This design was run with modified .lib files in place of the original ASAP7 PDK's. Gate delays, capacitances and power were changed (see the excerpt below), so these are not the results of the original ASAP7. The PDK's .lef, .gds and wire RC files are unchanged.

<file path="config.mk">
export PLATFORM = asap7
export DESIGN_NAME = tag_reorder_buffer_flat
export DESIGN_NICKNAME = d
export VERILOG_FILES = /design/src/rtl/tag_reorder_buffer_pkg.sv /design/src/rtl/tag_reorder_buffer_if.sv /design/src/rtl/tag_reorder_buffer_storage.sv /design/src/rtl/tag_reorder_buffer.sv /design/src/flat_wrapper.sv
export SDC_FILE = /design/constraint.sdc
export NUM_CORES = 2
export LEC_CHECK = 0
export ABC_CLOCK_PERIOD_IN_PS = 1545
export BUFFER_PORTS_ARGS = -buffer_cell BUFx2_ASAP7_75t_R
export CORE_MARGIN = 3
export CORE_UTILIZATION = 55
export CORNER = WC
export CTS_CLUSTER_SIZE = 24
export DETAILED_ROUTE_END_ITERATION = 12
export GPL_TIMING_DRIVEN = 0
export MAX_ROUTING_LAYER = M5
export PLACE_DENSITY = 0.74
export SETUP_SLACK_MARGIN = 10.0
export SLEW_MARGIN = 25
export SYNTH_ARGS = -nofsm -noshare
export SYNTH_HDL_FRONTEND = slang
export SYNTH_SLANG_ARGS = --single-unit
export WC_NLDM_LIB_FILES = /design/modified/asap7sc7p5t_AO_RVT_SS_nldm_211120.lib /design/modified/asap7sc7p5t_INVBUF_RVT_SS_nldm_220122.lib /design/modified/asap7sc7p5t_OA_RVT_SS_nldm_211120.lib /design/modified/asap7sc7p5t_SIMPLE_RVT_SS_nldm_211120.lib /design/modified/asap7sc7p5t_SEQ_RVT_SS_nldm_220123.lib
</file>
<file path="constraint.sdc">
# times in ps, capacitances in fF
create_clock -name clk -period 1545 [get_ports clk]
set_input_delay 154.5 -clock clk [delete_from_list [all_inputs] [get_ports clk]]
set_output_delay 154.5 -clock clk [all_outputs]
set_load 5 [all_outputs]
</file>
<file path="src/rtl/tag_reorder_buffer_pkg.sv">
// Shared sizing constants for the per-port tag reorder buffer.
// TAG_BITS derivation lives here so other read-path blocks size tags the same way.
package tag_reorder_buffer_pkg;

  localparam int DEFAULT_WIDTH = 64;
  localparam int DEFAULT_DEPTH = 32;

  // floor(log2(depth-1)) + 1; equals log2(depth) for power-of-two depths >= 2
  function automatic int tag_bits_for(input int depth);
    int v;
    int n;
    v = depth - 1;
    n = 0;
    while (v > 1) begin
      v = v >> 1;
      n = n + 1;
    end
    return n + 1;
  endfunction

  localparam int DEFAULT_TAG_BITS = tag_bits_for(DEFAULT_DEPTH);

endpackage

</file>
<file path="src/rtl/tag_reorder_buffer_if.sv">
// Port-side bundle of the reorder buffer: tag allocation, tagged returns and the ordered output.
// slave is the buffer's view; master is the issuing port / crossbar / consumer side.
interface tag_reorder_buffer_if
  import tag_reorder_buffer_pkg::*;
#(
  parameter int WIDTH    = DEFAULT_WIDTH,
  parameter int TAG_BITS = DEFAULT_TAG_BITS
);

  logic                      alloc;
  logic [TAG_BITS-1:0]       alloc_tag;
  logic                      full;
  logic                      ret_en;
  logic [TAG_BITS-1:0]       ret_tag;
  logic [WIDTH-1:0]          ret_data;
  logic [WIDTH+TAG_BITS-1:0] q;
  logic                      valid;
  logic                      stall;

  modport master (
    output alloc, ret_en, ret_tag, ret_data, stall,
    input  alloc_tag, full, q, valid
  );

  modport slave (
    input  alloc, ret_en, ret_tag, ret_data, stall,
    output alloc_tag, full, q, valid
  );

endinterface

</file>
<file path="src/rtl/tag_reorder_buffer_storage.sv">
// Per-tag data register file with a present bit per entry.
// One write port (returning data), a combinational read at head, and a present lookup for returns.
module tag_reorder_buffer_storage #(
  parameter int WIDTH    = 64,
  parameter int DEPTH    = 32,
  parameter int TAG_BITS = 5
) (
  input  logic                clk,
  input  logic                rst,
  input  logic                wr_en,
  input  logic [TAG_BITS-1:0] wr_tag,
  input  logic [WIDTH-1:0]    wr_data,
  input  logic                clr_en,
  input  logic [TAG_BITS-1:0] rd_tag,
  output logic [WIDTH-1:0]    rd_data,
  output logic                rd_present,
  input  logic [TAG_BITS-1:0] chk_tag,
  output logic                chk_present
);

  logic [WIDTH-1:0] mem [DEPTH];
  logic [DEPTH-1:0] present;

  // Data words need no reset: present gates every use of them.
  always_ff @(posedge clk) begin
    if (wr_en) begin
      mem[wr_tag] <= wr_data;
    end
  end

  always_ff @(posedge clk) begin
    if (rst) begin
      present <= '0;
    end else begin
      if (clr_en) begin
        present[rd_tag] <= 1'b0;
      end
      if (wr_en) begin
        present[wr_tag] <= 1'b1;
      end
    end
  end

  assign rd_data     = mem[rd_tag];
  assign rd_present  = present[rd_tag];
  assign chk_present = present[chk_tag];

endmodule

</file>
<file path="src/rtl/tag_reorder_buffer.sv">
// In-order return stage: hands out sequential read tags, absorbs out-of-order tagged returns,
// and releases data in allocation order. Optional macro TAG_REORDER_BUFFER_BYPASS_EN adds a head bypass.
module tag_reorder_buffer
  import tag_reorder_buffer_pkg::*;
#(
  parameter int WIDTH = DEFAULT_WIDTH,
  parameter int DEPTH = DEFAULT_DEPTH
) (
  input logic                 clk,
  input logic                 rst,
  tag_reorder_buffer_if.slave bus
);

  localparam int TAG_BITS = tag_bits_for(DEPTH);
  localparam int CNT_BITS = TAG_BITS + 1;

  logic [TAG_BITS-1:0]       head;
  logic [TAG_BITS-1:0]       tail;
  logic [CNT_BITS-1:0]       count;
  logic [WIDTH+TAG_BITS-1:0] q_r;
  logic                      valid_r;

  logic                      full_w;
  logic                      alloc_ok;
  logic [TAG_BITS-1:0]       ret_off;
  logic                      ret_outstanding;
  logic                      ret_present;
  logic                      ret_ok;
  logic                      head_present;
  logic [WIDTH-1:0]          head_data;
  logic                      out_ready;
  logic                      pop_stored;
  logic                      bypass;
  logic                      advance;
  logic                      wr_en;
  logic [WIDTH-1:0]          out_data;

  assign full_w   = (count == CNT_BITS'(DEPTH));
  assign alloc_ok = bus.alloc && !full_w;

  // A tag is outstanding when its distance from head (mod DEPTH) is below count;
  // count disambiguates the empty and full cases where head == tail.
  assign ret_off         = bus.ret_tag - head;
  assign ret_outstanding = ({1'b0, ret_off} < count);
  assign ret_ok          = bus.ret_en && ret_outstanding && !ret_present;

  // Output handshake: q/valid is a register; an entry transfers on every edge where
  // valid && !stall. With stall high q and valid hold; a new entry loads only when
  // the register is empty or being drained this edge.
  assign out_ready  = !valid_r || !bus.stall;
  assign pop_stored = head_present && out_ready;

`ifdef TAG_REORDER_BUFFER_BYPASS_EN
  // ret_ok already implies the head entry is outstanding and not yet present.
  assign bypass = ret_ok && (bus.ret_tag == head) && out_ready;
`else
  assign bypass = 1'b0;
`endif

  assign advance  = pop_stored || bypass;
  assign wr_en    = ret_ok && !bypass;
  assign out_data = bypass ? bus.ret_data : head_data;

  tag_reorder_buffer_storage #(
    .WIDTH    (WIDTH),
    .DEPTH    (DEPTH),
    .TAG_BITS (TAG_BITS)
  ) u_storage (
    .clk         (clk),
    .rst         (rst),
    .wr_en       (wr_en),
    .wr_tag      (bus.ret_tag),
    .wr_data     (bus.ret_data),
    .clr_en      (pop_stored),
    .rd_tag      (head),
    .rd_data     (head_data),
    .rd_present  (head_present),
    .chk_tag     (bus.ret_tag),
    .chk_present (ret_present)
  );

  always_ff @(posedge clk) begin
    if (rst) begin
      head  <= '0;
      tail  <= '0;
      count <= '0;
    end else begin
      if (alloc_ok) begin
        tail <= tail + 1'b1;
      end
      if (advance) begin
        head <= head + 1'b1;
      end
      count <= count + CNT_BITS'(alloc_ok) - CNT_BITS'(advance);
    end
  end

  always_ff @(posedge clk) begin
    if (rst) begin
      q_r     <= '0;
      valid_r <= 1'b0;
    end else if (advance) begin
      q_r     <= {out_data, head};
      valid_r <= 1'b1;
    end else if (valid_r && !bus.stall) begin
      valid_r <= 1'b0;
    end
  end

  assign bus.alloc_tag = tail;
  assign bus.full      = full_w;
  assign bus.q         = q_r;
  assign bus.valid     = valid_r;

endmodule

</file>
<file path="src/flat_wrapper.sv">
// flat-port wrapper written by rule: the top's interface ports become plain ports
module tag_reorder_buffer_flat import tag_reorder_buffer_pkg::*;
#(
  parameter int WIDTH = DEFAULT_WIDTH,
  parameter int DEPTH = DEFAULT_DEPTH
)
  (clk, rst, bus_alloc, bus_ret_en, bus_ret_tag, bus_ret_data, bus_stall, bus_alloc_tag, bus_full, bus_q, bus_valid);
  tag_reorder_buffer_if #(.WIDTH(WIDTH)) bus_i ();
  input logic clk;
  input logic rst;
  input wire logic [$bits(bus_i.alloc)-1:0] bus_alloc;
  input wire logic [$bits(bus_i.ret_en)-1:0] bus_ret_en;
  input wire logic [$bits(bus_i.ret_tag)-1:0] bus_ret_tag;
  input wire logic [$bits(bus_i.ret_data)-1:0] bus_ret_data;
  input wire logic [$bits(bus_i.stall)-1:0] bus_stall;
  output wire logic [$bits(bus_i.alloc_tag)-1:0] bus_alloc_tag;
  output wire logic [$bits(bus_i.full)-1:0] bus_full;
  output wire logic [$bits(bus_i.q)-1:0] bus_q;
  output wire logic [$bits(bus_i.valid)-1:0] bus_valid;
  assign bus_i.alloc = bus_alloc;
  assign bus_i.ret_en = bus_ret_en;
  assign bus_i.ret_tag = bus_ret_tag;
  assign bus_i.ret_data = bus_ret_data;
  assign bus_i.stall = bus_stall;
  assign bus_alloc_tag = bus_i.alloc_tag;
  assign bus_full = bus_i.full;
  assign bus_q = bus_i.q;
  assign bus_valid = bus_i.valid;
  tag_reorder_buffer #(.WIDTH(WIDTH), .DEPTH(DEPTH)) u_core (.clk(clk), .rst(rst), .bus(bus_i));
endmodule
</file>
<file path="asap7_excerpts/config.mk">
# Excerpt of asap7/config.mk
# The design's config.mk overrides what is set with ?=.
export DONT_USE_CELLS          = *x1p*_ASAP7* *xp*_ASAP7*
export DONT_USE_CELLS          += SDF* ICG*
export MIN_ROUTING_LAYER       ?= M2
export MIN_CLK_ROUTING_LAYER   ?= M4
export MAX_ROUTING_LAYER       ?= M7
</file>
<file path="asap7_excerpts/tech.lef">
# Excerpt of asap7/lef/asap7_tech_1x_201209.lef
LAYER M1
  TYPE ROUTING ;
  DIRECTION VERTICAL ;
  PITCH 0.036 ;
  WIDTH 0.018 ;
END M1
LAYER M2
  TYPE ROUTING ;
  DIRECTION HORIZONTAL ;
  WIDTH 0.018 ;
  PITCH 0.045 0.036 ;
END M2
LAYER M3
  TYPE ROUTING ;
  DIRECTION VERTICAL ;
  PITCH 0.036 ;
  WIDTH 0.018 ;
END M3
LAYER M4
  TYPE ROUTING ;
  DIRECTION HORIZONTAL ;
  PITCH 0.048 ;
  WIDTH 0.024 ;
END M4
LAYER M5
  TYPE ROUTING ;
  DIRECTION VERTICAL ;
  PITCH 0.048 ;
  WIDTH 0.024 ;
END M5
LAYER M6
  TYPE ROUTING ;
  DIRECTION HORIZONTAL ;
  PITCH 0.064 ;
  WIDTH 0.032 ;
END M6
LAYER M7
  TYPE ROUTING ;
  DIRECTION VERTICAL ;
  PITCH 0.064 ;
  WIDTH 0.032 ;
  TYPE ROUTING ;
  DIRECTION VERTICAL ;
END M7
# Excerpt of asap7/lef/asap7sc7p5t_28_R_1x_220121a.lef
SITE asap7sc7p5t
  CLASS CORE ;
  SIZE 0.054 BY 0.270 ;
END asap7sc7p5t
</file>
<file path="asap7_excerpts/setRC.tcl">
# Excerpt of asap7/setRC.tcl
# kohm/um and fF/um, for estimates until the routed wires are extracted.
set_layer_rc -layer M2 -resistance 4.62311E-02 -capacitance 1.84542E-01
set_layer_rc -layer M3 -resistance 3.63251E-02 -capacitance 1.53955E-01
set_layer_rc -layer M4 -resistance 2.03083E-02 -capacitance 1.89434E-01
set_layer_rc -layer M5 -resistance 1.93005E-02 -capacitance 1.71593E-01
set_layer_rc -layer M6 -resistance 1.18619E-02 -capacitance 1.76146E-01
set_layer_rc -layer M7 -resistance 1.25311E-02 -capacitance 1.47030E-01
set_wire_rc -signal -resistance 3.23151E-02 -capacitance 1.73323E-01
set_wire_rc -clock -resistance 5.13971E-02 -capacitance 1.44549E-01
</file>
<file path="asap7_excerpts/modified/cells.lib">
/* modified .lib: these are not the original PDK's values */
/* Excerpt of the modified library that the flow read. It holds, for a selection of cell families,
   the type with the most instances after synthesis. It also covers part of the worst setup path
   after synthesis. Some of that path's arcs have their delay table, with only the index points near
   the path's slews and loads. Of an arc's conditions, only those that set its delay on the path are
   kept. The other tables are samples, cut to their first index points. All files have the units and
   conditions of the first. Other cells, attributes and tables are omitted. */
/* /design/modified/asap7sc7p5t_AO_RVT_SS_nldm_211120.lib (modified) */
library (asap7sc7p5t_AO_RVT_SS_nldm_211120) {
  delay_model : table_lookup;
  capacitive_load_unit (1,ff);
  leakage_power_unit : "1pW";
  time_unit : "1ps";
  voltage_unit : "1V";
  nom_voltage : 0.63;
  lu_table_template (delay_template_7x7_x1) {
    variable_1 : input_net_transition;
    variable_2 : total_output_net_capacitance;
  }
  cell (AO21x1_ASAP7_75t_R) {
    area : 0.08748;
    leakage_power () {
      value : 3223.05;
    }
    pin (Y) {
      direction : output;
      function : "(A1 * A2) + (B)";
    }
    pin (A1) {
      direction : input;
      capacitance : 0.535086;
      rise_capacitance : 0.535086;
      fall_capacitance : 0.527342;
    }
    pin (A2) {
      direction : input;
      capacitance : 0.549382;
      rise_capacitance : 0.549135;
      fall_capacitance : 0.549382;
    }
    pin (B) {
      direction : input;
      capacitance : 0.550307;
      rise_capacitance : 0.546355;
      fall_capacitance : 0.550307;
    }
  }
  cell (AOI211x1_ASAP7_75t_R) {
    area : 0.17496;
    pin (Y) {
      direction : output;
      function : "(!A1 * !B * !C) + (!A2 * !B * !C)";
      timing () {
        related_pin : "A2";
        timing_sense : negative_unate;
        timing_type : combinational;
        cell_fall (delay_template_7x7_x1) {
          index_1 ("40, 80, 160");
          index_2 ("2.88, 5.76");
          values ( \
            "91.5079, 136.023", \
            "116.561, 161.439", \
            "157.495, 211.014" \
          );
        }
      }
    }
    pin (A1) {
      direction : input;
      capacitance : 0.79116;
      rise_capacitance : 0.788459;
      fall_capacitance : 0.79116;
    }
    pin (A2) {
      direction : input;
      capacitance : 0.876576;
      rise_capacitance : 0.866695;
      fall_capacitance : 0.876576;
    }
    pin (B) {
      direction : input;
      capacitance : 0.852921;
      rise_capacitance : 0.843837;
      fall_capacitance : 0.852921;
    }
    pin (C) {
      direction : input;
      capacitance : 0.940585;
      rise_capacitance : 0.940585;
      fall_capacitance : 0.93762;
    }
  }
}
/* /design/modified/asap7sc7p5t_INVBUF_RVT_SS_nldm_220122.lib (modified) */
library (asap7sc7p5t_INVBUF_RVT_SS_nldm_211120) {
  lu_table_template (delay_template_7x7_x1) {
    variable_1 : input_net_transition;
    variable_2 : total_output_net_capacitance;
  }
  cell (BUFx2_ASAP7_75t_R) {
    area : 0.0729;
    leakage_power () {
      value : 2602.54;
    }
    pin (Y) {
      direction : output;
      function : "A";
      timing () {
        related_pin : "A";
        timing_sense : positive_unate;
        timing_type : combinational;
        cell_rise (delay_template_7x7_x1) {
          index_1 ("20, 40, 80, 160");
          index_2 ("1.44, 2.88, 5.76");
          values ( \
            "43.6496, 51.3488, 65.4663", \
            "53.5849, 61.314, 75.4446", \
            "68.4645, 76.4113, 90.727", \
            "88.959, 97.3919, 111.817" \
          );
        }
      }
    }
    pin (A) {
      direction : input;
      capacitance : 0.58754;
      rise_capacitance : 0.58754;
      fall_capacitance : 0.587395;
    }
  }
  cell (INVx1_ASAP7_75t_R) {
    area : 0.04374;
    leakage_power () {
      value : 827.375;
    }
    pin (Y) {
      direction : output;
      function : "!A";
      timing () {
        related_pin : "A";
        timing_sense : negative_unate;
        timing_type : combinational;
        cell_fall (delay_template_7x7_x1) {
          index_1 ("80, 160");
          index_2 ("2.88, 5.76");
          values ( \
            "63.4, 88.3354", \
            "86.5331, 121.928" \
          );
        }
      }
    }
    pin (A) {
      direction : input;
      capacitance : 0.711882;
      rise_capacitance : 0.711882;
      fall_capacitance : 0.711078;
    }
  }
}
/* /design/modified/asap7sc7p5t_OA_RVT_SS_nldm_211120.lib (modified) */
library (asap7sc7p5t_OA_RVT_SS_nldm_211120) {
  lu_table_template (delay_template_7x7_x1) {
    variable_1 : input_net_transition;
    variable_2 : total_output_net_capacitance;
  }
  power_lut_template (power_template_7x7_x1) {
    variable_1 : input_transition_time;
    variable_2 : total_output_net_capacitance;
  }
  cell (OA21x2_ASAP7_75t_R) {
    area : 0.10206;
    leakage_power () {
      value : 4242.66;
    }
    pin (Y) {
      direction : output;
      function : "(A1 * B) + (A2 * B)";
      internal_power () {
        related_pin : "B";
        when : "(!A1 * A2)";
        rise_power (power_template_7x7_x1) {
          index_1 ("5, 10, 20");
          index_2 ("1.44, 2.88");
          values ( \
            "0.133524, 0.13939", \
            "0.131656, 0.137315", \
            "0.128501, 0.133625" \
          );
        }
      }
    }
    pin (A1) {
      direction : input;
      capacitance : 0.615606;
      rise_capacitance : 0.609997;
      fall_capacitance : 0.615606;
    }
    pin (A2) {
      direction : input;
      capacitance : 0.651509;
      rise_capacitance : 0.651509;
      fall_capacitance : 0.650574;
    }
    pin (B) {
      direction : input;
      capacitance : 0.63793;
      rise_capacitance : 0.63793;
      fall_capacitance : 0.630656;
    }
  }
  cell (OAI22x1_ASAP7_75t_R) {
    area : 0.1458;
    pin (Y) {
      direction : output;
      function : "(!A1 * !A2) + (!B1 * !B2)";
      timing () {
        related_pin : "B2";
        timing_sense : negative_unate;
        timing_type : combinational;
        when : "(A1 * A2 * !B1)";
        cell_rise (delay_template_7x7_x1) {
          index_1 ("20, 40, 80");
          index_2 ("0.72, 1.44, 2.88");
          values ( \
            "38.2645, 46.3023, 62.6219", \
            "48.523, 57.6116, 73.7725", \
            "62.3536, 74.3347, 94.435" \
          );
        }
      }
    }
    pin (A1) {
      direction : input;
      capacitance : 1.18365;
      rise_capacitance : 1.1742;
      fall_capacitance : 1.18365;
    }
    pin (A2) {
      direction : input;
      capacitance : 1.34975;
      rise_capacitance : 1.34975;
      fall_capacitance : 1.34734;
    }
    pin (B1) {
      direction : input;
      capacitance : 1.08021;
      rise_capacitance : 1.08021;
      fall_capacitance : 1.0772;
    }
    pin (B2) {
      direction : input;
      capacitance : 1.24616;
      rise_capacitance : 1.24616;
      fall_capacitance : 1.23292;
    }
  }
}
/* /design/modified/asap7sc7p5t_SIMPLE_RVT_SS_nldm_211120.lib (modified) */
library (asap7sc7p5t_SIMPLE_RVT_SS_nldm_211120) {
  lu_table_template (delay_template_7x7_x1) {
    variable_1 : input_net_transition;
    variable_2 : total_output_net_capacitance;
  }
  power_lut_template (power_template_7x7_x1) {
    variable_1 : input_transition_time;
    variable_2 : total_output_net_capacitance;
  }
  cell (AND3x1_ASAP7_75t_R) {
    area : 0.08748;
    leakage_power () {
      value : 1945.06;
    }
    pin (Y) {
      direction : output;
      function : "(A * B * C)";
      timing () {
        related_pin : "A";
        timing_sense : positive_unate;
        timing_type : combinational;
        cell_rise (delay_template_7x7_x1) {
          index_1 ("5, 10");
          index_2 ("0.72, 1.44, 2.88");
          values ( \
            "61.8133, 73.0581, 92.566", \
            "64.1466, 75.3251, 94.8888" \
          );
        }
      }
    }
    pin (A) {
      direction : input;
      capacitance : 0.790082;
      rise_capacitance : 0.787746;
      fall_capacitance : 0.790082;
    }
    pin (B) {
      direction : input;
      capacitance : 0.736032;
      rise_capacitance : 0.736032;
      fall_capacitance : 0.722857;
    }
    pin (C) {
      direction : input;
      capacitance : 0.734894;
      rise_capacitance : 0.734894;
      fall_capacitance : 0.719173;
    }
  }
  cell (FAx1_ASAP7_75t_R) {
    area : 0.20412;
    pin (CON) {
      direction : output;
      function : "(!A * !B) + (!A * !CI) + (!B * !CI)";
    }
    pin (SN) {
      direction : output;
      function : "(A * B * !CI) + (A * !B * CI) + (!A * B * CI) + (!A * !B * !CI)";
      timing () {
        related_pin : "CI";
        timing_sense : positive_unate;
        timing_type : combinational;
        when : "(!A * B)";
        cell_fall (delay_template_7x7_x1) {
          index_1 ("80, 160");
          index_2 ("0.72, 1.44, 2.88");
          values ( \
            "135.527, 176.296, 254.976", \
            "165.346, 212.312, 296.226" \
          );
        }
      }
    }
    pin (A) {
      direction : input;
      capacitance : 2.38762;
      rise_capacitance : 2.38762;
      fall_capacitance : 2.38293;
    }
    pin (B) {
      direction : input;
      capacitance : 2.61247;
      rise_capacitance : 2.61103;
      fall_capacitance : 2.61247;
    }
    pin (CI) {
      direction : input;
      capacitance : 1.98246;
      rise_capacitance : 1.97593;
      fall_capacitance : 1.98246;
    }
  }
  cell (MAJx2_ASAP7_75t_R) {
    area : 0.13122;
    leakage_power () {
      value : 3497.85;
    }
    pin (Y) {
      direction : output;
      function : "(A * B) + (A * C) + (B * C)";
    }
    pin (A) {
      direction : input;
      capacitance : 0.78935;
      rise_capacitance : 0.788943;
      fall_capacitance : 0.78935;
    }
    pin (B) {
      direction : input;
      capacitance : 1.48565;
      rise_capacitance : 1.47372;
      fall_capacitance : 1.48565;
    }
    pin (C) {
      direction : input;
      capacitance : 1.25332;
      rise_capacitance : 1.25332;
      fall_capacitance : 1.2509;
    }
  }
  cell (NAND2x1_ASAP7_75t_R) {
    area : 0.08748;
    leakage_power () {
      value : 1774.63;
    }
    pin (Y) {
      direction : output;
      function : "(!A) + (!B)";
      timing () {
        related_pin : "A";
        timing_sense : negative_unate;
        timing_type : combinational;
        cell_rise (delay_template_7x7_x1) {
          index_1 ("80, 160, 320");
          index_2 ("0.72, 1.44");
          values ( \
            "61.7174, 74.3936", \
            "83.8419, 101.233", \
            "114.728, 138.195" \
          );
        }
      }
      internal_power () {
        related_pin : "B";
        rise_power (power_template_7x7_x1) {
          index_1 ("5, 10, 20");
          index_2 ("0.72, 1.44, 2.88");
          values ( \
            "0.221413, 0.228338, 0.233376", \
            "0.212319, 0.220991, 0.226997", \
            "0.205258, 0.209935, 0.218691" \
          );
        }
      }
    }
    pin (A) {
      direction : input;
      capacitance : 1.10988;
      rise_capacitance : 1.10988;
      fall_capacitance : 1.0709;
    }
    pin (B) {
      direction : input;
      capacitance : 1.10933;
      rise_capacitance : 1.10922;
      fall_capacitance : 1.10933;
    }
  }
  cell (NOR2x1_ASAP7_75t_R) {
    area : 0.08748;
    leakage_power () {
      value : 2245.2;
    }
    pin (Y) {
      direction : output;
      function : "(!A * !B)";
      timing () {
        related_pin : "A";
        timing_sense : negative_unate;
        timing_type : combinational;
        cell_rise (delay_template_7x7_x1) {
          index_1 ("5, 10");
          index_2 ("0.72, 1.44");
          values ( \
            "17.8492, 23.8013", \
            "19.9383, 25.9346" \
          );
        }
      }
    }
    pin (A) {
      direction : input;
      capacitance : 0.977813;
      rise_capacitance : 0.949616;
      fall_capacitance : 0.977813;
    }
    pin (B) {
      direction : input;
      capacitance : 0.99388;
      rise_capacitance : 0.99388;
      fall_capacitance : 0.992088;
    }
  }
  cell (OR2x2_ASAP7_75t_R) {
    area : 0.08748;
    pin (Y) {
      direction : output;
      function : "(A) + (B)";
      timing () {
        related_pin : "B";
        timing_sense : positive_unate;
        timing_type : combinational;
        cell_fall (delay_template_7x7_x1) {
          index_1 ("5, 10");
          index_2 ("1.44, 2.88");
          values ( \
            "45.8403, 52.711", \
            "47.4826, 54.3757" \
          );
        }
      }
    }
    pin (A) {
      direction : input;
      capacitance : 0.581832;
      rise_capacitance : 0.571511;
      fall_capacitance : 0.581832;
    }
    pin (B) {
      direction : input;
      capacitance : 0.59879;
      rise_capacitance : 0.59879;
      fall_capacitance : 0.597552;
    }
  }
  cell (OR5x1_ASAP7_75t_R) {
    area : 0.11664;
    leakage_power () {
      value : 1754.65;
    }
    pin (Y) {
      direction : output;
      function : "(A) + (B) + (C) + (D) + (E)";
    }
    pin (A) {
      direction : input;
      capacitance : 0.594161;
      rise_capacitance : 0.594161;
      fall_capacitance : 0.5916;
    }
    pin (B) {
      direction : input;
      capacitance : 0.534729;
      rise_capacitance : 0.527059;
      fall_capacitance : 0.534729;
    }
    pin (C) {
      direction : input;
      capacitance : 0.532829;
      rise_capacitance : 0.522843;
      fall_capacitance : 0.532829;
    }
    pin (D) {
      direction : input;
      capacitance : 0.534403;
      rise_capacitance : 0.522642;
      fall_capacitance : 0.534403;
    }
    pin (E) {
      direction : input;
      capacitance : 0.580154;
      rise_capacitance : 0.567176;
      fall_capacitance : 0.580154;
    }
  }
  cell (XNOR2x2_ASAP7_75t_R) {
    area : 0.16038;
    leakage_power () {
      value : 6723.92;
    }
    pin (Y) {
      direction : output;
      function : "(A * B) + (!A * !B)";
      timing () {
        related_pin : "A";
        timing_sense : positive_unate;
        timing_type : combinational;
        when : "B";
        cell_rise (delay_template_7x7_x1) {
          index_1 ("5, 10, 20");
          index_2 ("1.44, 2.88, 5.76");
          values ( \
            "39.3156, 46.5713, 59.1079", \
            "40.9472, 48.2055, 60.7433", \
            "44.163, 51.408, 63.9497" \
          );
        }
      }
    }
    pin (A) {
      direction : input;
      capacitance : 1.10067;
      rise_capacitance : 1.09968;
      fall_capacitance : 1.10067;
    }
    pin (B) {
      direction : input;
      capacitance : 1.04773;
      rise_capacitance : 1.04773;
      fall_capacitance : 0.943851;
    }
  }
}
/* /design/modified/asap7sc7p5t_SEQ_RVT_SS_nldm_220123.lib (modified) */
library (asap7sc7p5t_SEQ_RVT_SS_nldm_220123) {
  lu_table_template (delay_template_7x7) {
    variable_1 : input_net_transition;
    variable_2 : total_output_net_capacitance;
  }
  power_lut_template (passive_power_template_7x1) {
    variable_1 : input_transition_time;
  }
  cell (DFFHQNx1_ASAP7_75t_R) {
    area : 0.2916;
    leakage_power () {
      value : 6139.07;
    }
    pin (QN) {
      direction : output;
      function : "IQN";
      timing () {
        related_pin : "CLK";
        timing_sense : non_unate;
        timing_type : rising_edge;
        cell_rise (delay_template_7x7) {
          index_1 ("5, 10, 20");
          index_2 ("0.72, 1.44, 2.88");
          values ( \
            "83.3611, 92.607, 107.747", \
            "85.5476, 94.7872, 109.934", \
            "90.0006, 99.2343, 114.375" \
          );
        }
      }
    }
    pin (CLK) {
      direction : input;
      capacitance : 0.634226;
      rise_capacitance : 0.634125;
      fall_capacitance : 0.634226;
      internal_power () {
        when : "(!D * !QN)";
        fall_power (passive_power_template_7x1) {
          index_1 ("5, 10");
          values ( \
            "0.568641, 0.565991" \
          );
        }
      }
    }
    pin (D) {
      direction : input;
      capacitance : 0.745111;
      rise_capacitance : 0.745111;
      fall_capacitance : 0.736493;
    }
    ff (IQN,IQNN) {
      clocked_on : "CLK";
      next_state : "!D";
    }
  }
}
</file>
The following results are with the modified .lib, not the original.
Yosys cells after proc, flatten, opt, wreduce, memory -nomap -nowiden
Memory sizes are Yosys's and may differ from the RTL's. A register that Yosys moved wholly into a read port is not among the register bits.
Index checks and enable logic that the tools add are counted.
{"block": "classes", "order_cmp": 5, "addsub": 5, "n_reduce_logical": 13, "bitwise_logic": 3, "muxes": 15, "n_eq_ne": 1}
{"operator": "32-bit two-way mux", "n": 3}
{"operator": "32-bit AND", "n": 1}
{"operator": "32-bit NOT", "n": 1}
{"operator": "32-bit bitwise OR", "n": 1}
{"operator": "5-bit by 6-bit less-than comparator with 1-bit output (second input constant)", "n": 2}
{"operator": "5-bit by 1-bit adder with 5-bit output (second input constant)", "n": 2}
{"operator": "1-bit binary-select mux with 5-bit select", "n": 2}
{"operator": "1-bit demux with 5-bit select", "n": 2}
{"operator": "5-bit by 1-bit greater-or-equal comparator with 1-bit output (second input constant)", "n": 2}
{"operator": "1-bit two-way mux", "n": 8}
{"operator": "1-bit logical AND", "n": 7}
{"operator": "6-bit by 1-bit adder with 6-bit output", "n": 1}
{"operator": "6-bit equality test (second input constant)", "n": 1}
{"operator": "5-bit by 6-bit less-than comparator with 1-bit output", "n": 1}
{"operator": "6-bit by 1-bit subtractor with 6-bit output", "n": 1}
{"operator": "5-bit subtractor", "n": 1}
{"operator": "1-bit zero test", "n": 4}
{"operator": "2-bit nonzero test", "n": 1}
{"operator": "1-bit logical OR", "n": 1}
{"block": "totals", "ram_bits": 2048, "regBits": 118, "in_bits": 74, "output_inout_bits": 76, "mem_count": 1, "word_cells": 49}
{"name": "u_core.u_storage.mem", "words": 32, "width": 64, "read_ports": 1, "rd_ports_with_merged_regs": 1, "write_ports": 1, "line_no": "tag_reorder_buffer_storage.sv:21", "source": "logic [WIDTH-1:0] mem [DEPTH];"}

Longest topological paths before layout
{"block": "depth", "word_depth": 10, "ltp_mapped": 17, "mapped_depth_nobuf": 13}

Hierarchy
A second synthesis with hierarchy kept.
{"block": "unflattened", "hier_cells": 11732, "area_unflattened_um2": 1457.140}
{"mod": "tag_reorder_buffer_storage", "seq_area_each_um2": 606.528, "n_inst": 1, "area_per_inst_um2": 1400.322, "cells_per_inst": 11294}
{"mod": "tag_reorder_buffer", "seq_area_each_um2": 25.078, "n_inst": 1, "area_per_inst_um2": 56.818, "cells_per_inst": 438}

Worst setup path after synthesis
Ideal clock, no wire load.
{"block": "synth_timing", "kind": "input to register", "start": "input port bus_ret_tag[0]", "end": "memory u_core.u_storage.mem[30][10]", "slack_ps": 80.9, "setup_ps": 36.1, "path_stages": 13, "t_arrival_ps": 1428.0, "t_required_ps": 1508.9, "path_buffers": 2, "cell_sequence": "OR2x2 > FAx1 > INVx1 > FAx1 > AO22x1 > OAI22x1 > MAJx2 > MAJx2 > AOI211x1 > NAND2x1 > BUFx2 > BUFx2 > AO21x1"}
{"block": "synth_between", "elab_chain_len": 6, "word_cells_on_any_way": 9, "classes_between": "add/sub: 1; order compare: 1; mux: 4; reduce/logical: 3"}
{"item": "from (decl)", "line_no": "flat_wrapper.sv:13", "source": "input wire logic [$bits(bus_i.ret_tag)-1:0] bus_ret_tag;"}
{"item": "5-bit subtractor or 1-bit binary-select mux with 5-bit select (tied branches)", "line_no": "tag_reorder_buffer.sv:43, tag_reorder_buffer_storage.sv:46"}
{"item": "5-bit by 6-bit less-than comparator with 1-bit output or 1-bit two-way mux (tied branches)", "line_no": "tag_reorder_buffer.sv:44, tag_reorder_buffer_storage.sv:46"}
{"item": "1-bit logical AND or 1-bit zero test (tied branches)", "line_no": "tag_reorder_buffer.sv:45", "source": "assign ret_ok = bus.ret_en && ret_outstanding && !ret_present;"}
{"item": "1-bit logical AND", "line_no": "tag_reorder_buffer.sv:45"}
{"item": "1-bit two-way mux", "line_no": "tag_reorder_buffer_storage.sv:26", "source": "if (wr_en) begin"}
{"item": "1-bit two-way mux (not written as such)", "line_no": "tag_reorder_buffer_storage.sv:27", "source": "mem[wr_tag] <= wr_data;"}
{"item": "to (decl)", "line_no": "tag_reorder_buffer_storage.sv:21"}
Several ways; a longest one is shown, not always the timed one. The select of a mux whose other input is x is not followed.

Worst setup path in the final report
{"block": "layout_timing", "start": "register u_core.head[0]", "end": "memory u_core.u_storage.mem[1][55]"}
{"block": "layout_between", "elab_chain_len": 6}
{"item": "from (decl)", "line_no": "tag_reorder_buffer.sv:17", "source": "logic [TAG_BITS-1:0] head;"}
{"item": "from (signal assigned)", "line_no": "tag_reorder_buffer.sv:92", "source": "head <= head + 1'b1;"}
{"item": "5-bit subtractor", "line_no": "tag_reorder_buffer.sv:43", "source": "assign ret_off = bus.ret_tag - head;"}
{"item": "5-bit by 6-bit less-than comparator with 1-bit output", "line_no": "tag_reorder_buffer.sv:44", "source": "assign ret_outstanding = ({1'b0, ret_off} < count);"}
{"item": "1-bit logical AND (2 in series)", "line_no": "tag_reorder_buffer.sv:45"}
{"item": "1-bit two-way mux", "line_no": "tag_reorder_buffer_storage.sv:26"}
{"item": "1-bit two-way mux (not written as such)", "line_no": "tag_reorder_buffer_storage.sv:27"}
Every way passes these cells.

Use of the excerpt's cells after synthesis
{"lib_cell": "NAND2x1", "n": 2414, "total_area_um2": 211.177}
{"lib_cell": "DFFHQNx1", "n": 2166, "total_area_um2": 631.606}
{"lib_cell": "OA21x2", "n": 1808, "total_area_um2": 184.524}
{"lib_cell": "BUFx2", "n": 1147, "total_area_um2": 83.616}
{"lib_cell": "INVx1", "n": 1139, "total_area_um2": 49.820}
{"lib_cell": "AO21x1", "n": 810, "total_area_um2": 70.859}
{"lib_cell": "AND3x1", "n": 275, "total_area_um2": 24.057}
{"lib_cell": "OR5x1", "n": 75, "total_area_um2": 8.748}
{"lib_cell": "XNOR2x2", "n": 14, "total_area_um2": 2.245}
{"lib_cell": "OR2x2", "n": 9, "total_area_um2": 0.787}
{"lib_cell": "NOR2x1", "n": 8, "total_area_um2": 0.700}
{"lib_cell": "AOI211x1", "n": 4, "total_area_um2": 0.700}
{"lib_cell": "MAJx2", "n": 4, "total_area_um2": 0.525}
{"lib_cell": "FAx1", "n": 3, "total_area_um2": 0.612}
{"lib_cell": "OAI22x1", "n": 1, "total_area_um2": 0.146}
{"lib_cell": "other types (20)", "n": 1842, "total_area_um2": 214.005}
{"lib_cell": "all cells", "n": 11719, "total_area_um2": 1484.127}

Slew, load and delay along the worst setup path after synthesis
Ideal clock, no wire load.
{"block": "synth_launch", "kind": "input to register", "port_arrival_ps": 154.5}
{"lib_cell": "OR2x2", "arc": "B->Y", "edges": "fall->fall", "in_slew_ps": 0.0, "load_cap_fF": 2.41, "cell_delay_ps": 48.8}
{"lib_cell": "FAx1", "arc": "CI->CON", "edges": "fall->rise", "in_slew_ps": 30.8, "load_cap_fF": 0.71, "cell_delay_ps": 62.0}
{"lib_cell": "INVx1", "arc": "A->Y", "edges": "rise->fall", "in_slew_ps": 116.9, "load_cap_fF": 3.23, "cell_delay_ps": 77.7}
{"lib_cell": "FAx1", "arc": "CI->SN", "edges": "fall->fall", "in_slew_ps": 85.0, "load_cap_fF": 1.73, "cell_delay_ps": 194.3}
{"lib_cell": "AO22x1", "arc": "B1->Y", "edges": "fall->fall", "in_slew_ps": 135.6, "load_cap_fF": 1.23, "cell_delay_ps": 128.5}
{"lib_cell": "OAI22x1", "arc": "B2->Y", "edges": "fall->rise", "in_slew_ps": 46.1, "load_cap_fF": 1.25, "cell_delay_ps": 57.7}
{"lib_cell": "MAJx2", "arc": "C->Y", "edges": "rise->rise", "in_slew_ps": 107.6, "load_cap_fF": 1.25, "cell_delay_ps": 96.5}
{"lib_cell": "MAJx2", "arc": "C->Y", "edges": "rise->rise", "in_slew_ps": 37.1, "load_cap_fF": 4.64, "cell_delay_ps": 95.0}
{"lib_cell": "AOI211x1", "arc": "A2->Y", "edges": "rise->fall", "in_slew_ps": 75.1, "load_cap_fF": 5.24, "cell_delay_ps": 150.3}
{"lib_cell": "NAND2x1", "arc": "A->Y", "edges": "fall->rise", "in_slew_ps": 209.9, "load_cap_fF": 1.18, "cell_delay_ps": 105.7}
{"lib_cell": "BUFx2", "arc": "A->Y", "edges": "rise->rise", "in_slew_ps": 118.6, "load_cap_fF": 5.68, "cell_delay_ps": 100.5}
{"lib_cell": "BUFx2", "arc": "A->Y", "edges": "rise->rise", "in_slew_ps": 70.2, "load_cap_fF": 5.49, "cell_delay_ps": 85.7}
{"lib_cell": "AO21x1", "arc": "A2->Y", "edges": "rise->rise", "in_slew_ps": 66.4, "load_cap_fF": 0.75, "cell_delay_ps": 70.7}
{"block": "synth_capture", "t_arrival_ps": 1428.0, "t_required_ps": 1508.9, "slack_ps": 80.9}

The following results are with the modified .lib, not the original.
==> qor.csv <==
stage,metric,value,unit
pwr,switchingPower,1.931,mW
synthesis,ys_seq_area_share,42.56,%
run_status,status,finished clean,
route,detail_route.drc_violations,0,
pwr,power.share.sequential,47.4,%
pwr,static-leakage-power,37340,nW
clock_network,cts_tree,done,
floorplanning,total_number_of_placement_rows,191,
pwr,power.density,3895,nW/um2
worst_hold_path,holdCritStartpoint,bus_ret_data[1],
synthesis,synthesis.area,1484,um2
worst_setup_path,timing_worst_setup_path_type,flop to flop,
global_route,via_count_of_the_first_global_routing_pass,99280,
sta,setup_repair_after_global_routing_missed_its_margin,yes,
floorplanning,design.die.area,3358,um2
route,drtPass1Iterations,6,
pwr,intPower,4.289,mW
worst_setup_path,r2r-end,u_core.u_storage.mem[1][55]$_DFFE_PP_,
placed_design,count_of_buffers_from_port_buffering,147,
clock_network,path_clk_slew,42,ps
worst_setup_path,worstPathMaxFanout,10,
cells_and_area,insertedDiodeCount,0,
route,wirelength,59290,um
cells_and_area,commonest_non_fill_non_tap_cell_in_the_layout,NAND2x1,
clock_network,htree_levels,3,
worst_hold_path,hold-path-cell-count,3,
clock_network,cts-root-to-sink-buffers,3,
synthesis,postSynth.asyncResetShare,0,%
worst_setup_path,cp_data_arrival_time,1755,ps
clock_network,tritoncts.num_buffers,119,
route,routed_wire_length_per_instance,4.634,um
synthesis,synthFlopType,DFFHQNx1,
sta,hold_violations,0,
clock_network,clock_latency_of_the_later_clocked_register_in_the_worst_skew_pair,262,ps
worst_hold_path,hold_path.class,input port to flop,
cells_and_area,postLayoutCoreUtil,60.03,%
cells_and_area,final-instance-count-excl-fill,12795,
worst_setup_path,timing.critical_path.required,1756,ps
global_route,grt_pass1_wl,77510,um
cells_and_area,finish.net_count,12200,
floorplanning,die_y,57.95,um
synthesis,synth-warning-count,2,
sta,slew-limit-headroom,9.275,%
worst_setup_path,critical_path.startpoint_type,flop,
placed_design,place_area,1524,um2
worst_hold_path,hold-path-endpoint,u_core.u_storage.mem[30][1]$_DFFE_PP_,
sta,timing.fmax,647.8,MHz
pwr,clock_power_share,19.7,%
cells_and_area,final_layout_size_suffix_gt1_share,38.29,%
placed_design,dp_hpwl,42320,um
clock_network,root_buffer,BUFx16f,
route,vias,125296,
floorplanning,top_level_ports,150,
job,cap_violations,0,
floorplanning,initial_core_util,55.46,%
worst_setup_path,r2r_slack,1,ps
sta,setup_viol,0,
pwr,power_switching_share,30.87,%
cells_and_area,fin_area,1607,um2
synthesis,syn-num-nets,11796,
placed_design,gp_weighted_congestion,0.7607,
worst_setup_path,timing.reg2reg.worst_path_depth,13,
global_route,grt_start_max_net_pins,25,
worst_setup_path,crit-reg2reg-launch,u_core.head[0]$_SDFFE_PP0P_,
sta,finalMaxSlewViolations,0,
global_route,groute.usage.overall,26.02,%
sta,final.setup_skew,31.80,ps
sta,fin_crit_sh,99.92,%
route,viasPerCell,9.793,
route,dr.first_iter.drc_count,3312,
synthesis,netlist_instances,11719,
pwr,peakVddDrop,1833,uV
placed_design,post-place-cells,12522,
cells_and_area,most-common-layout-cells,"NAND2x1, DFFHQNx1, OA21x2",
clock_network,numClockSinks,2166,
global_route,total_grt_overflow,0,
floorplanning,placeableCoreArea,2676,um2
synthesis,post_synthesis_cell_type_count,35,
worst_setup_path,category_of_the_worst_setup_path_capture_point,flop,
sta,period_minus_slack,1544,ps
floorplanning,die_w,57.95,um
pwr,power.combinational.fraction,32.9,%
synthesis,post_synth.cell_area_avg,0.1266,um2
synthesis,postSynthRegisterBits,2166,
sta,worst_pin_slew,290.3,ps
route,drt.antenna.violating_nets,0,
cells_and_area,area_delta_synth_final,8.246,%
cells_and_area,fill_cells,13722,
metal layers:
metal  part of all wire, %  up-vias  GRT usage (%)  wire (um)
M7                       0        -              -          0
M3                      45    15183          39.69      26940
M1                       -    39878              -          -
M2                      29    68434          43.19      17160
M4                      21     1801          10.26      12610
M5                     4.3        0          4.678       2579
M6                       0        0              -          0
per-stage QoR:
stage / hold slack, ps / setup slack (ps) / power [mW] / setup TNS (ps)
CTS: 0.007855 / 1.691 / 6.177 / 0
floorplan: 147.3 / 80.93 / 4.682 / 0
global placement: 150.2 / -267.1 / 5.002 / -342658
detailed placement: 150.1 / -261.9 / 5.038 / -311639
finish: 18.58 / 1.195 / 6.257 / 0
global route: 12.85 / -7.697 / 6.331 / -86.26
registers in the layout (all words and copies together) (netlist names):
register and count:
u_core.u_storage.mem 2048, u_core.bus.valid 1, u_core.bus.q 69, u_core.u_storage.present 32, u_core.bus.alloc_tag 5, u_core.head 5
u_core.count 6
Yosys cell counts (2+ instances only):
| cell | count | area, um2 |
|---|---|---|
| NAND2x1 | 2414 | 211.2 |
| DFFHQNx1 | 2166 | 631.6 |
| OA21x2 | 1808 | 184.5 |
| BUFx2 | 1147 | 83.62 |
| INVx1 | 1139 | 49.82 |
| OA211x2 | 1121 | 130.8 |
| AO21x1 | 810 | 70.86 |
| AOI21x1 | 546 | 63.69 |
| AND3x1 | 275 | 24.06 |
| OR5x1 | 75 | 8.748 |
| OR4x1 | 69 | 7.042 |
| BUFx3 | 29 | 2.537 |
| AND2x2 | 18 | 1.575 |
| OR3x1 | 15 | 1.312 |
| XNOR2x2 | 14 | 2.245 |
| AO211x2 | 12 | 2.799 |
| OAI21x1 | 9 | 1.050 |
| OR2x2 | 9 | 0.7873 |
| NOR2x1 | 8 | 0.6998 |
| NOR3x1 | 6 | 0.9623 |
| AOI211x1 | 4 | 0.6998 |
| MAJx2 | 4 | 0.5249 |
| AO221x1 | 3 | 0.4374 |
| FAx1 | 3 | 0.6124 |
| AND4x1 | 2 | 0.2041 |
| AO32x1 | 2 | 0.2333 |
| AOI22x1 | 2 | 0.2916 |
| XOR2x2 | 2 | 0.3208 |
worst max-delay path, stage by stage, from the launching register on:
cell,delay (ps)
DFFHQNx1,113
OR2x2,69
FAx1,65
INVx1,76
FAx1,182
AO22x1,119
OAI22x1,56
MAJx2,91
MAJx2,118
BUFx6f,80
AO211x2,100
BUFx2,140
BUFx2,157
OA21x2,109
what timing repair did:
item / in CTS / in global routing
hold endpoints to repair: 51 / 0
setup buffers: 3 / 5
gates resized for setup: 129 / 217
gates cloned: 0 / 5
pin swaps: 4 / 7
endpoints found under the setup margin: 1944 / 1708
hold buffers: 20 / 0
power by group through the flow:
stage / Clock, mW / Sequential, mW / Combinational, mW
3_3_place_gp: 0 / 3.04 / 1.97
3_5_place_dp: 0 / 3.04 / 1.99
2_1_floorplan: 0 / 3.01 / 1.67
5_1_grt: 1.25 / 2.99 / 2.09
4_1_cts: 1.21 / 2.97 / 2.00
6_report: 1.23 / 2.97 / 2.06
kinds of logic (layout without fill, tap and decap cells):
group	after synthesis	after routing	share of synthesized area, %
xor+xnor	16	16	0.1729
buf+inv	2318	2819	9.183
compound gates	4320	4320	30.71
simple gates	2892	2892	17.30
fa+ha+maj	7	7	0.07663
flops	2166	2166	42.56
area by class of cell:
| cell class | count | area, um2 | share of cell area, % |
|---|---|---|---|
| Multi-Input combinational cell | 7235 | 716.6 | 44.61 |
| Sequential cell | 2166 | 631.6 | 39.32 |
| Buffer | 1176 | 94.86 | 5.905 |
| Clock buffer | 180 | 63.26 | 3.938 |
| Inverter | 1140 | 49.95 | 3.109 |
| Timing Repair Buffer | 285 | 27.61 | 1.719 |
| Tap cell | 575 | 16.77 | 1.044 |
| Clock inverter | 38 | 5.832 | 0.3630 |
how the worst max path moves through the flow:
stage,start,end,slack [ps],depth (start not counted)
6_report,u_core.head[0]$_SDFFE_PP0P_,u_core.u_storage.mem[1][55]$_DFFE_PP_,1,13
3_3_place_gp,bus_ret_tag[0],u_core.u_storage.mem[30][13]$_DFFE_PP_,-267,14
5_1_grt,u_core.head[0]$_SDFFE_PP0P_,u_core.u_storage.mem[25][46]$_DFFE_PP_,-8,16
2_1_floorplan,bus_ret_tag[0],u_core.u_storage.mem[30][10]$_DFFE_PP_,81,13
3_5_place_dp,bus_ret_tag[0],u_core.u_storage.mem[18][38]$_DFFE_PP_,-262,17
4_1_cts,u_core.head[0]$_SDFFE_PP0P_,u_core.u_storage.mem[18][40]$_DFFE_PP_,2,15
Note: power is estimated with default switching activity, not from simulation.
